## config.mk

```make
export PLATFORM = ihp-sg13g2
export DESIGN_NAME = vec_reduce
export DESIGN_NICKNAME = d
export VERILOG_FILES = /design/src/rtl/vec_reduce_pkg.sv /design/src/rtl/vec_reduce_alu.sv /design/src/rtl/vec_reduce.sv
export SDC_FILE = /design/constraint.sdc
export NUM_CORES = 1
export LEC_CHECK = 0
export BUFFER_PORTS_ARGS = -buffer_cell sg13g2_buf_4
export CAP_MARGIN = 30
export CORE_ASPECT_RATIO = 1.5
export CORE_MARGIN = 20
export CORE_UTILIZATION = 51
export CTS_CLUSTER_SIZE = 4
export DETAILED_ROUTE_END_ITERATION = 8
export PLACE_DENSITY = 0.72
export SLEW_MARGIN = 20
export SYNTH_ARGS = -nofsm -noshare
export SYNTH_HDL_FRONTEND = slang
export SYNTH_SLANG_ARGS = --single-unit
```

## constraint.sdc

```tcl
create_clock -name clock -period 6.66 [get_ports clock]
set_input_delay 0.999 -clock clock [delete_from_list [all_inputs] [get_ports clock]]
set_output_delay 0.999 -clock clock [all_outputs]
set_load 0.02 [all_outputs]
```

## src/rtl/vec_reduce_pkg.sv

```systemverilog
// vec_reduce_pkg: shared vector types plus the small IEEE-754 single-precision
// helpers used by the reduction unit.  Floats are carried as 32-bit patterns.
// Denormals are flushed to zero.  NaN is not given special handling.
// Optional feature macro: VEC_REDUCE_MEAN_EN (adds the MEAN op, the SCALE state
// and the multiply helper).
package vec_reduce_pkg;

    typedef enum logic [1:0] {
        VEC_DATA_WRITE_DISABLE,
        VEC_DATA_WRITE_SCALAR,
        VEC_DATA_WRITE_VECTOR
    } VecDataWriteOp_t;

    typedef enum logic [0:0] {
        VEC_DATA_READ_DISABLE,
        VEC_DATA_READ_ENABLE
    } VecDataReadOp_t;

`ifdef VEC_REDUCE_MEAN_EN
    typedef enum logic [1:0] {
        VEC_REDUCE_SUM, VEC_REDUCE_MAX, VEC_REDUCE_MIN, VEC_REDUCE_MEAN
    } VecReduceOp_t;
    typedef enum logic [1:0] {VR_IDLE, VR_ACCUM, VR_SCALE, VR_WRITE} VecReduceState_t;
`else
    typedef enum logic [1:0] {VEC_REDUCE_SUM, VEC_REDUCE_MAX, VEC_REDUCE_MIN} VecReduceOp_t;
    typedef enum logic [1:0] {VR_IDLE, VR_ACCUM, VR_WRITE} VecReduceState_t;
`endif

    // Zero exponent covers both zeros and (flushed) denormals.
    function automatic logic fp_is_zero(logic [31:0] a);
        return a[30:23] == 8'd0;
    endfunction

    // Strict a < b; +0 and -0 compare equal.
    function automatic logic fp_lt(logic [31:0] a, logic [31:0] b);
        logic lt;
        if (fp_is_zero(a) && fp_is_zero(b)) lt = 1'b0;
        else if (fp_is_zero(a))             lt = ~b[31];
        else if (fp_is_zero(b))             lt = a[31];
        else if (a[31] != b[31])            lt = a[31];
        else if (!a[31])                    lt = a[30:0] < b[30:0];
        else                                lt = a[30:0] > b[30:0];
        return lt;
    endfunction

    // a + b, round to nearest even.
    function automatic logic [31:0] fp_add(logic [31:0] a, logic [31:0] b);
        logic [31:0]       x, y;
        logic [26:0]       mx, my, sh;
        logic [27:0]       s;
        logic [24:0]       m;
        logic signed [9:0] e;
        logic [7:0]        d;
        logic              sticky, rnd, found;
        int                lz;
        if (fp_is_zero(a)) return fp_is_zero(b) ? 32'd0 : b;
        if (fp_is_zero(b)) return a;
        // x is the larger magnitude so the result sign is x's sign
        if (a[30:0] >= b[30:0]) begin x = a; y = b; end
        else                    begin x = b; y = a; end
        d  = x[30:23] - y[30:23];
        // hidden bit at 26, three guard/round/sticky bits below the fraction
        mx = {1'b1, x[22:0], 3'b000};
        my = {1'b1, y[22:0], 3'b000};
        if (d > 8'd26) begin
            sh     = '0;
            sticky = 1'b1;
        end else begin
            sh     = my >> d;
            sticky = (sh << d) != my;
        end
        sh[0] = sh[0] | sticky;
        s = (x[31] == y[31]) ? {1'b0, mx} + {1'b0, sh} : {1'b0, mx} - {1'b0, sh};
        if (s == 28'd0) return 32'd0;
        e = $signed({2'b00, x[30:23]});
        if (s[27]) begin
            s = {1'b0, s[27:2], s[1] | s[0]};
            e = e + 10'sd1;
        end else begin
            lz    = 0;
            found = 1'b0;
            for (int i = 26; i >= 0; i--) begin
                if (!found) begin
                    if (s[i]) found = 1'b1;
                    else      lz++;
                end
            end
            s = s << lz;
            e = e - 10'(lz);
        end
        rnd = s[2] & (s[1] | s[0] | s[3]);
        m   = {1'b0, s[26:3]} + {24'd0, rnd};
        if (m[24]) begin
            m = m >> 1;
            e = e + 10'sd1;
        end
        if (e <= 0)   return 32'd0;
        if (e >= 255) return {x[31], 8'hFF, 23'd0};
        return {x[31], e[7:0], m[22:0]};
    endfunction

`ifdef VEC_REDUCE_MEAN_EN
    // a * b, round to nearest even.
    function automatic logic [31:0] fp_mul(logic [31:0] a, logic [31:0] b);
        logic [47:0]       p;
        logic [24:0]       m;
        logic signed [9:0] e;
        logic              g, st;
        if (fp_is_zero(a) || fp_is_zero(b)) return 32'd0;
        p = {24'd0, 1'b1, a[22:0]} * {24'd0, 1'b1, b[22:0]};
        e = $signed({2'b00, a[30:23]}) + $signed({2'b00, b[30:23]}) - 10'sd127;
        if (p[47]) begin
            m = {1'b0, p[47:24]}; g = p[23]; st = |p[22:0]; e = e + 10'sd1;
        end else begin
            m = {1'b0, p[46:23]}; g = p[22]; st = |p[21:0];
        end
        m = m + {24'd0, g & (st | m[0])};
        if (m[24]) begin
            m = m >> 1;
            e = e + 10'sd1;
        end
        if (e <= 0)   return 32'd0;
        if (e >= 255) return {a[31] ^ b[31], 8'hFF, 23'd0};
        return {a[31] ^ b[31], e[7:0], m[22:0]};
    endfunction

    // Elaboration-time float pattern of 1.0/w.
    function automatic logic [31:0] fp_recip(int w);
        int          k;
        longint      q;
        logic [24:0] mant;
        k = 0;
        for (int i = 0; i < 20; i++) if ((1 << (i + 1)) <= w) k = i + 1;
        if ((1 << k) == w) return {1'b0, 8'(127 - k), 23'd0};
        // 2^(k+1)/w lies in (1,2); q holds it with one extra bit for rounding
        q    = (longint'(1) << (k + 25)) / longint'(w);
        mant = 25'((q + 1) >> 1);
        return {1'b0, 8'(126 - k), mant[22:0]};
    endfunction
`endif

endpackage

```

## src/rtl/vec_reduce_alu.sv

```systemverilog
// VecReduceAlu: combinational fold step y = f(a, b).
//   a  : running accumulator
//   b  : next element
//   op : SUM/MEAN add, MAX/MIN select; ties keep a
module VecReduceAlu
    import vec_reduce_pkg::*;
(
    input  logic [31:0]  a,
    input  logic [31:0]  b,
    input  VecReduceOp_t op,
    output logic [31:0]  y
);

    always_comb begin
        y = a;
        case (op)
            VEC_REDUCE_MAX: if (fp_lt(a, b)) y = b;
            VEC_REDUCE_MIN: if (fp_lt(b, a)) y = b;
            default:        y = fp_add(a, b);  // SUM, and the summing phase of MEAN
        endcase
    end

endmodule

```

## src/rtl/vec_reduce.sv

```systemverilog
// vec_reduce: multi-cycle SUM/MAX/MIN reduction of one cache vector, folded one
// element per cycle in lane order, result written back as a scalar cache write.
// Ports:
//   clock, reset (sync, active high)
//   start/op/vec_in/dest_addr/dest_param : request, sampled only in IDLE
//   busy        : any non-IDLE state
//   done        : one-cycle pulse in the write cycle
//   result      : last result, held until the next write cycle
//   write_op/write_addr/write_param/data_out : cache write port
// Optional feature macro: VEC_REDUCE_MEAN_EN adds MEAN (sum, then one SCALE
// cycle multiplying by 1.0/WIDTH).
module vec_reduce
    import vec_reduce_pkg::*;
#(
    parameter  int WIDTH  = 4,
    parameter  int ADDR_W = 2,
    localparam int PW     = (WIDTH > 1) ? $clog2(WIDTH) : 1
)(
    input  logic                   clock,
    input  logic                   reset,
    input  logic                   start,
    input  VecReduceOp_t           op,
    input  logic [WIDTH-1:0][31:0] vec_in,
    input  logic [ADDR_W-1:0]      dest_addr,
    input  logic [PW-1:0]          dest_param,
    output logic                   busy,
    output logic                   done,
    output logic [31:0]            result,
    output VecDataWriteOp_t        write_op,
    output logic [ADDR_W-1:0]      write_addr,
    output logic [PW-1:0]          write_param,
    output logic [WIDTH-1:0][31:0] data_out
);

`ifdef VEC_REDUCE_MEAN_EN
    localparam logic [31:0] RECIP = fp_recip(WIDTH);
`endif

    VecReduceState_t        state_q, state_d;
    logic [PW-1:0]          idx_q, idx_d;
    logic [31:0]            acc_q, acc_d;
    logic [31:0]            result_q, result_d;
    logic [WIDTH-1:0][31:0] vbuf_q, vbuf_d;
    VecReduceOp_t           op_q, op_d;
    logic [ADDR_W-1:0]      addr_q, addr_d;
    logic [PW-1:0]          param_q, param_d;
    logic [31:0]            fold;

    VecReduceAlu u_alu (
        .a  (acc_q),
        .b  (vbuf_q[idx_q]),
        .op (op_q),
        .y  (fold)
    );

    always_ff @(posedge clock) begin
        if (reset) begin
            state_q  <= VR_IDLE;
            idx_q    <= '0;
            acc_q    <= '0;
            result_q <= '0;
            vbuf_q   <= '0;
            op_q     <= VEC_REDUCE_SUM;
            addr_q   <= '0;
            param_q  <= '0;
        end else begin
            state_q  <= state_d;
            idx_q    <= idx_d;
            acc_q    <= acc_d;
            result_q <= result_d;
            vbuf_q   <= vbuf_d;
            op_q     <= op_d;
            addr_q   <= addr_d;
            param_q  <= param_d;
        end
    end

    // Next state
    always_comb begin
        state_d = state_q;
        case (state_q)
            VR_IDLE:  if (start) state_d = (WIDTH == 1) ? VR_WRITE : VR_ACCUM;
            VR_ACCUM: if (idx_q == PW'(WIDTH - 1)) begin
`ifdef VEC_REDUCE_MEAN_EN
                state_d = (op_q == VEC_REDUCE_MEAN) ? VR_SCALE : VR_WRITE;
`else
                state_d = VR_WRITE;
`endif
            end
`ifdef VEC_REDUCE_MEAN_EN
            VR_SCALE: state_d = VR_WRITE;
`endif
            VR_WRITE: state_d = VR_IDLE;
            default:  state_d = VR_IDLE;
        endcase
    end

    // Datapath
    always_comb begin
        idx_d   = idx_q;
        acc_d   = acc_q;
        vbuf_d  = vbuf_q;
        op_d    = op_q;
        addr_d  = addr_q;
        param_d = param_q;
        case (state_q)
            VR_IDLE: if (start) begin
                // snapshot so later cache writes cannot disturb the fold
                vbuf_d  = vec_in;
                acc_d   = vec_in[0];
                idx_d   = PW'(1);
                op_d    = op;
                addr_d  = dest_addr;
                param_d = dest_param;
            end
            VR_ACCUM: begin
                acc_d = fold;
                idx_d = idx_q + PW'(1);
            end
`ifdef VEC_REDUCE_MEAN_EN
            VR_SCALE: acc_d = fp_mul(acc_q, RECIP);
`endif
            default: ;
        endcase
        // result is captured on entry to WRITE and then held
        result_d = result_q;
        if (state_d == VR_WRITE && state_q != VR_WRITE) result_d = acc_d;
    end

    // Outputs decode registered state only
    always_comb begin
        busy        = state_q != VR_IDLE;
        done        = state_q == VR_WRITE;
        write_op    = done ? VEC_DATA_WRITE_SCALAR : VEC_DATA_WRITE_DISABLE;
        data_out    = '0;
        data_out[0] = result_q;
    end

    assign result      = result_q;
    assign write_addr  = addr_q;
    assign write_param = param_q;

endmodule
```

==> results of run 1 <==
==> area by class of cell <==
type | count | area (sq um) | area share, %
Tie cell | 299 | 2170 | 3.028
Timing Repair Buffer | 2390 | 21720 | 30.31
Inverter | 90 | 491.7 | 0.6861
Sequential cell | 202 | 9899 | 13.81
Clock buffer | 71 | 2992 | 4.175
Clock inverter | 1 | 7.258 | 0.01013
Multi-Input combinational cell | 3182 | 34380 | 47.98
==> per-layer routing <==
metal	track usage (%)	wire, um	up-vias
Metal5	0.01072	1355	-
Metal4	11.12	54880	316
Metal3	23.38	68590	5182
Metal2	50.18	83970	19200
Metal1	-	-	18710
==> cell families (layout without fill, tap and decap cells) <==
group	Yosys count	count (layout)	synth area share [%]
DFF	202	202	19.30
buffers and inverters	847	2552	15.07
and+or+nand+nor	1728	1728	29.74
other	2	299	0.02830
AOI/OAI and AO/OA	1165	1165	23.87
xor gates and xnor gates	113	113	3.198
muxes	176	176	8.795
==> sequential cells by signal (all words and copies together), names as in the netlist <==
name,count
state_q,2
acc_q,32
write_param,2
idx_q,2
write_addr,2
op_q,2
result,32
vbuf_q,128
==> repair_timing <==
| action | 4_1_cts | 5_1_grt |
|---|---|---|
| endpoints found under the hold margin | 0 | 0 |
| pin swaps | 170 | 166 |
| gates resized for setup | 150 | 140 |
| setup endpoints to repair | 64 | 64 |
| setup buffers | 215 | 85 |
==> cell usage after synthesis (11+ instances only) <==
cell type	number
nand3b_1	19
or4_1	23
or3_1	21
a21o_1	98
mux2_1	110
buf_4	88
buf_2	132
a22oi_1	152
nand2b_1	73
a21oi_1	388
dfrbpq_1	202
xnor2_1	90
buf_8	46
nor4_2	18
nor3_1	119
nor2b_1	35
and3_1	38
nand3_1	135
mux4_1	66
or2_1	45
a21oi_2	11
o21ai_1	335
nor4_1	48
nand4_1	78
nor2_1	295
nor3_2	17
inv_1	89
and2_1	137
xor2_1	23
nand2_1	584
and4_1	29
buf_1	488
a221oi_1	181
==> path summary, 6_finish.rpt <==
check / to / slack [ps] / cells after the start / start
hold reg to reg: vbuf_q[95]$_SDFFE_PP0P_ / 300 / 2 / vbuf_q[95]$_SDFFE_PP0P_
setup reg to reg: result[20]$_SDFFE_PP0P_ / -1830 / 57 / idx_q[1]$_SDFFE_PP0P_
setup / recovery: result[20]$_SDFFE_PP0P_ / -1830 / 57 / idx_q[1]$_SDFFE_PP0P_
hold / removal: vbuf_q[95]$_SDFFE_PP0P_ / 300 / 2 / vbuf_q[95]$_SDFFE_PP0P_
==> metrics by stage <==
stage	worst slack (ps)	TNS [ps]	cells
after floorplan	-28.53	-94.14	4530
final	-1827	-105180	6235
after global placement	-1720	-98340	5880
after detailed placement	-1835	-106360	5881
after CTS	-1096	-60960	6161
after global routing	-2016	-119180	6235
==> worst max-delay path: cells and delay by family, from the launching register on <==
| kind | cells | cell delay [ps] |
|---|---|---|
| and+or+nand+nor | 21 | 3160 |
| buffers and inverters | 20 | 2310 |
| DFF | 1 | 240 |
| AOI/OAI and AO/OA | 13 | 2060 |
| muxes | 2 | 420 |
| xor gates and xnor gates | 1 | 150 |
==> impl_metrics.tcl, run 1 <==
set metrics [dict create \
    clk_path_buf_depth 3 \
    min_path_type "reg2reg" \
    wl_per_cell_um 33.49 \
    clockRootBuffer "buf_16" \
    max_freq_ghz 0.1178 \
    drc 0 \
    clock_latency_ps 280 \
    cp_common_cell "buf_2" \
    core_area_sq_um 99750 \
    worst_pin_slew_ps 525.9 \
    dieArea_sq_um 128100 \
    cts_buffers 60 \
    placed_area_sq_um 64960 \
    slew_violations 0 \
    rows 102 \
    cts.reportedPaths.clkPinSlew_ps 20 \
    arrival_ps 8640 \
    grt_pass1_wl_um 293900 \
    synthCells 4233 \
    cts_sinks 202 \
    taps 0 \
    nFillCells 4774 \
    drv_fanout 0 \
    critPathMaxFanout 8 \
    hold_ws_ps 301.8 \
    grt_use_total_pct 20.16 \
    status "finished, violations left" \
    grt_pass1_vias 38260 \
    synth-seq-cells 202 \
    wirelength_um 208800 \
    gr-total-overflow 0 \
    layout_commonest_cell "buf_1" \
    drive_gt1_share_pct 14.56 \
    synth_area_leader_cell "dfrbpq_1" \
    required_ps 6810 \
    ant_nets 0 \
    grt_max_degree 9 \
    synthToLayoutAreaGrowth_pct 39.73 \
    start_util_pct 51.42 \
    cpPeakStageDelay_ps 300 \
    yosys-top-cells-area "dfrbpq_1 (19%), nand2_1 (8.3%), buf_1 (6.9%)" \
    violations "setup timing" \
    via_count 43410 \
    nets 6362 \
    cts_hold_buffers 0 \
    first_pass_iters 6 \
    synth_top_flop_cell "dfrbpq_1" \
    fin_skew_ps 14.79 \
    antenna_found_initial 0 \
    n_antenna_cell 0 \
    drtIter0Drc 5765 \
    yosysUniqueCellTypes 39 \
    synth_top_area_share_pct 19.30 \
    synth-warning-count 1 \
    cts_tree "done" \
    hold_viol_final 0 \
    fin_crit_ps 8487 \
    design_area_sq_um 71670 \
    die_y_um 428.4 \
    dp_hpwl_um 164200 \
    period_share_pct 127.4 \
    rsz0062_at_grt "true" \
    crit_slowest_cell "nand4_1" \
    setup_ws_ps -1827 \
    cts-htree-levels 3 \
    vias_per_cell 6.963 \
    ios 305 \
    syn_area_sq_um 51290 \
    worstSetupPathType "reg2reg" \
    critPathCaptureType "flip-flop" \
    syn_area_per_cell_sq_um 12.12 \
    die_w_um 298.9 \
    layout_common_cells "buf_1 (1762), nand2_1 (551), a21oi_1 (348)" \
    setup_violations 64 \
    seq_area_frac_synth_pct 19.30 \
    drv_cap 0 \
    final_util_pct 71.85 \
    io_buffers 207 \
    startpoint_type "flip-flop" \
    gp_congestion 0.7497 \
    slew_headroom_pct 79.03 \
]
Power of run 1 is left out: the tool's default activity adds up to more than one toggle a clock period on the data nets, which glitch-free logic cannot reach.
==> run 2: changes to the inputs <==
--- a/config.mk
+++ b/config.mk
@@ -12,6 +12,7 @@
 export CORE_UTILIZATION = 51
 export CTS_CLUSTER_SIZE = 4
 export DETAILED_ROUTE_END_ITERATION = 8
+export GPL_TIMING_DRIVEN = 0
 export PLACE_DENSITY = 0.72
 export SLEW_MARGIN = 20
 export SYNTH_ARGS = -nofsm -noshare
==> impl_metrics.tcl, run 2 (same netlist as run 1, synthesis figures left out) <==
set metrics [dict create \
    cts-htree-levels 3 \
    critPathCaptureType "flip-flop" \
    cts_tree "done" \
    cts_buffers 60 \
    nets 5663 \
    antenna_found_initial 0 \
    hold_viol_final 0 \
    grt_use_total_pct 21.30 \
    arrival_ps 9340 \
    fin_crit_ps 9192 \
    via_count 40750 \
    required_ps 6810 \
    layout_commonest_cell "buf_1" \
    dpl.cell_count 5015 \
    cts_sinks 202 \
    drtIter0Drc 5855 \
    rows 102 \
    grt_busiest_layer "Metal2" \
    setup_violations 64 \
    min_path_type "reg2reg" \
    first_pass_iters 9 \
    die_w_um 298.9 \
    worst_pin_slew_ps 514.6 \
    cts_hold_buffers 0 \
    critPathMaxFanout 8 \
    grt_pass1_vias 36510 \
    worstSetupStartpoint "idx_q[0]$_SDFFE_PP0P_" \
    start_util_pct 51.42 \
    ant_nets 0 \
    rsz0062_at_grt "true" \
    n_antenna_cell 0 \
    status "finished, violations left" \
    grt_max_degree 9 \
    cpPeakStageDelay_ps 360 \
    final-instance-count-excl-fill 5535 \
    drive_gt1_share_pct 17.71 \
    gr-usage-metal2_pct 51.87 \
    hold_ws_ps 296.6 \
    drv_cap 0 \
    clockRootBuffer "buf_16" \
    grt_use_metal4_pct 12.97 \
    clock_latency_ps 280 \
    gp_congestion 0.7272 \
    drc 0 \
    cp_common_cell "buf_8" \
    max_freq_ghz 0.1088 \
    io_buffers 205 \
    dieArea_sq_um 128100 \
    slew_violations 0 \
    synthToLayoutAreaGrowth_pct 32.75 \
    largest_register "vbuf_q" \
    taps 0 \
    reg2reg_from "idx_q[0]$_SDFFE_PP0P_" \
    startpoint_type "flip-flop" \
    clk_path_buf_depth 3 \
    vias_per_cell 7.363 \
    globalRoutemetal3Util_pct 24.65 \
    fin_skew_ps 9.796 \
    design_area_sq_um 68090 \
    drv_fanout 0 \
    placed_area_sq_um 58530 \
    nFillCells 5241 \
    worstSetupPathType "reg2reg" \
    period_share_pct 138.0 \
    cts.reportedPaths.clkPinSlew_ps 20 \
    setup_ws_ps -2532 \
    ios 305 \
    slew_headroom_pct 79.48 \
    setup_tns_ps -148660 \
    layout_common_cells "buf_1 (993), nand2_1 (543), a21oi_1 (350)" \
    crit_slowest_cell "nor4_2" \
    violations "setup timing" \
    wirelength_um 216700 \
    core_area_sq_um 99750 \
    holdCritStartpoint "vbuf_q[113]$_SDFFE_PP0P_" \
    die_y_um 428.4 \
    grt_pass1_wl_um 300200 \
    dp_hpwl_um 175000 \
    gr-total-overflow 0 \
    largest_reg_flops 128 \
    wl_per_cell_um 39.16 \
]
run 2: cell count changes in the layout (fill, tap and decap cells not counted), sizes merged:
cell and delta:
buf -700
run 2: per-stage QoR:
stage               setup WS [ps]  util, %
floorplan                  -28.53        -
global placement            -2768    56.64
detailed placement          -6504    58.67
CTS                         -1892    67.58
global route                -2804    68.25
finish                      -2532    68.25
run 2: final cells by class:
| type | instances | area, sq um | area share (%) |
|---|---|---|---|
| plain buffers | 723 | 7392 | 10.86 |
| clock buffers | 70 | 2985 | 4.384 |
| clock inverters | 1 | 7.258 | 0.01066 |
| inverters | 90 | 499.0 | 0.7328 |
| multi-input cells | 3182 | 34390 | 50.51 |
| flip-flops and latches | 202 | 9898 | 14.54 |
| tie cells | 299 | 2170 | 3.187 |
| repair buffers | 968 | 10740 | 15.78 |
run 2: repair_timing:
item | in CTS | in global routing
setup buffers | 434 | 68
gates resized for setup | 508 | 54
gates cloned | 0 | 0
pin swaps | 262 | 144
endpoints found under the setup margin | 64 | 64
run 2: worst paths after layout:
kind / end / cells past startpoint / slack [ps]
setup / recovery: result[20]$_SDFFE_PP0P_ / 76 / -2530
hold / removal: vbuf_q[113]$_SDFFE_PP0P_ / 2 / 300
setup reg to reg: result[20]$_SDFFE_PP0P_ / 76 / -2530
hold reg to reg: vbuf_q[113]$_SDFFE_PP0P_ / 2 / 300
run 2: worst max-delay path: cells and delay by family, from the launching register on:
| kind | cells | cell delay [ps] |
|---|---|---|
| AOI/OAI and AO/OA | 17 | 2370 |
| xor gates and xnor gates | 1 | 130 |
| buffers and inverters | 41 | 3870 |
| DFF | 1 | 190 |
| muxes | 2 | 330 |
| and+or+nand+nor | 15 | 2160 |
run 2: routing by layer:
metal / wire length, um / vias to the layer above
Metal5: 2459 / -
Metal4: 55750 / 456
Metal3: 70670 / 4315
Metal2: 87860 / 18650
Metal1: - / 17330
Power of run 2 is left out for the same reason.
==> run 3: changes to the inputs <==
--- a/config.mk
+++ b/config.mk
@@ -5,6 +5,7 @@
 export SDC_FILE = /design/constraint.sdc
 export NUM_CORES = 1
 export LEC_CHECK = 0
+export ABC_AREA = 1
 export BUFFER_PORTS_ARGS = -buffer_cell sg13g2_buf_4
 export CAP_MARGIN = 30
 export CORE_ASPECT_RATIO = 1.5
@@ -13,7 +14,7 @@
 export CTS_CLUSTER_SIZE = 4
 export DETAILED_ROUTE_END_ITERATION = 8
 export GPL_TIMING_DRIVEN = 0
-export PLACE_DENSITY = 0.72
+export PLACE_DENSITY = 0.74
 export SLEW_MARGIN = 20
 export SYNTH_ARGS = -nofsm -noshare
 export SYNTH_HDL_FRONTEND = slang
==> impl_metrics.tcl, run 3 <==
set metrics [dict create \
    status "finished, violations left" \
    violations "setup timing" \
    wl_per_cell_um 28.41 \
    drc 0 \
    clock_latency_ps 280 \
    yosys-top-cells-area "dfrbpq_1 (25%), nand2_1 (13%), a21oi_1 (9.2%)" \
    gr-total-overflow 0 \
    via_count 30190 \
    wirelength_um 138400 \
    ios 305 \
    nets 5003 \
    cp_common_cell "nand2_2" \
    cts_tree "done" \
    post-synth-top-count-cell "nand2_1" \
    crit_slowest_cell "nand3_1" \
    grt_pass1_wl_um 194800 \
    hold_ws_ps 293.6 \
    max_freq_ghz 0.08798 \
    n_antenna_cell 0 \
    die_y_um 382.0 \
    synthToLayoutAreaGrowth_pct 37.04 \
    dp_hpwl_um 111700 \
    grt_max_degree 9 \
    antenna_found_initial 0 \
    period_share_pct 170.7 \
    synth-seq-cells 202 \
    largest_register "vbuf_q" \
    vias_per_cell 6.198 \
    setup_ws_ps -4707 \
    nFillCells 4035 \
    worst_pin_slew_ps 483.2 \
    first_pass_iters 5 \
    slew_headroom_pct 80.73 \
    core_area_sq_um 76540 \
    fin_crit_ps 11370 \
    clk_path_buf_depth 3 \
    startpoint_type "flip-flop" \
    final_util_pct 71.21 \
    critPathCaptureType "flip-flop" \
    drv_fanout 0 \
    yosysUniqueCellTypes 40 \
    synthTopCellsByCount "nand2_1 (715), a21oi_1 (404), inv_1 (388)" \
    dieArea_sq_um 102400 \
    clockRootBuffer "buf_16" \
    cpPeakStageDelay_ps 300 \
    required_ps 6810 \
    arrival_ps 11520 \
    hold_viol_final 0 \
    min_path_type "reg2reg" \
    worstSetupPathType "reg2reg" \
    cts.reportedPaths.clkPinSlew_ps 20 \
    start_util_pct 51.96 \
    layout_common_cells "buf_1 (812), nand2_1 (614), inv_1 (369)" \
    rsz0062_at_grt "true" \
    cts_sinks 202 \
    rows 89 \
    slew_violations 0 \
    ant_nets 0 \
    drv_cap 0 \
    syn_area_sq_um 39770 \
    synth-warning-count 1 \
    largest_reg_flops 128 \
    cts-htree-levels 3 \
    fin_skew_ps 9.263 \
    post-place-ws_ps -7272 \
    syn_area_per_cell_sq_um 10.74 \
    seq_area_frac_synth_pct 24.88 \
    cts_buffers 60 \
    die_w_um 268.0 \
    gp_congestion 0.6093 \
    taps 0 \
    drive_gt1_share_pct 18.28 \
    synth_area_leader_cell "dfrbpq_1" \
    grt_use_total_pct 16.72 \
    layout_commonest_cell "buf_1" \
    synth_top_flop_cell "dfrbpq_1" \
    drtIter0Drc 3083 \
    setup_violations 64 \
    io_buffers 206 \
    critPathMaxFanout 8 \
    synth_top_area_share_pct 24.88 \
    synthCells 3704 \
    grt_pass1_vias 26290 \
]
==> run 3: layer usage <==
layer,track usage (%),up-vias,wire (um)
Metal2,44.59,13390,63990
Metal4,5.381,63,27370
Metal1,-,14150,-
Metal3,20.11,2578,46840
Metal5,0,-,166
==> run 3: kinds of logic after synthesis <==
logic type | synth area share [%]
flip-flops | 24.88
other | 0.03650
AND/OR/NAND/NOR | 37.66
XOR/XNOR | 2.117
AO/OA/AOI/OAI | 20.07
buffers and inverters | 15.10
multiplexers | 0.1369
==> run 3: path summary, 6_finish.rpt <==
check | from | slack, ps | endpoint | cells past startpoint
hold reg to reg | vbuf_q[63]$_SDFFE_PP0P_ | 290 | vbuf_q[63]$_SDFFE_PP0P_ | 2
setup / recovery | idx_q[1]$_SDFFE_PP0P_ | -4710 | acc_q[7]$_SDFF_PP0_ | 117
hold / removal | vbuf_q[63]$_SDFFE_PP0P_ | 290 | vbuf_q[63]$_SDFFE_PP0P_ | 2
setup reg to reg | idx_q[1]$_SDFFE_PP0P_ | -4710 | acc_q[7]$_SDFF_PP0_ | 117
==> run 3: stage by stage <==
step           instances  TNS [ps]  cell area, sq um
6_report            4870   -289830             54510
3_3_place_gp        4207   -292710             45190
4_1_cts             4756   -249670             52970
2_1_floorplan       4001   -125320             42200
5_1_grt             4870   -332540             54510
3_5_place_dp        4408   -446750             46650
==> run 3: layout make-up <==
cell class | instances | area, sq um | area share [%]
clock buffers | 65 | 2948 | 5.409
plain buffers | 405 | 3830 | 7.027
repair buffers | 811 | 8508 | 15.61
clock inverters | 1 | 7.258 | 0.01332
inverters | 408 | 2351 | 4.314
flip-flops and latches | 202 | 9898 | 18.16
tie cells | 299 | 2170 | 3.981
multi-input cells | 2679 | 24790 | 45.49
==> run 3: timing repair <==
action,4_1_cts,5_1_grt
pin swaps,118,129
gates resized for setup,236,143
endpoints found under the hold margin,0,0
setup endpoints to repair,64,64
hold buffers,0,0
setup buffers,284,149
cloned,0,0
==> run 3: critical path, delay by kind of cell, from the launching register on <==
| kind | cells | cell delay (ps) |
|---|---|---|
| AO/OA/AOI/OAI | 11 | 1190 |
| XOR/XNOR | 3 | 390 |
| flip-flops | 1 | 180 |
| AND/OR/NAND/NOR | 69 | 6120 |
| buffers and inverters | 34 | 3330 |
Power of run 3 is left out for the same reason.
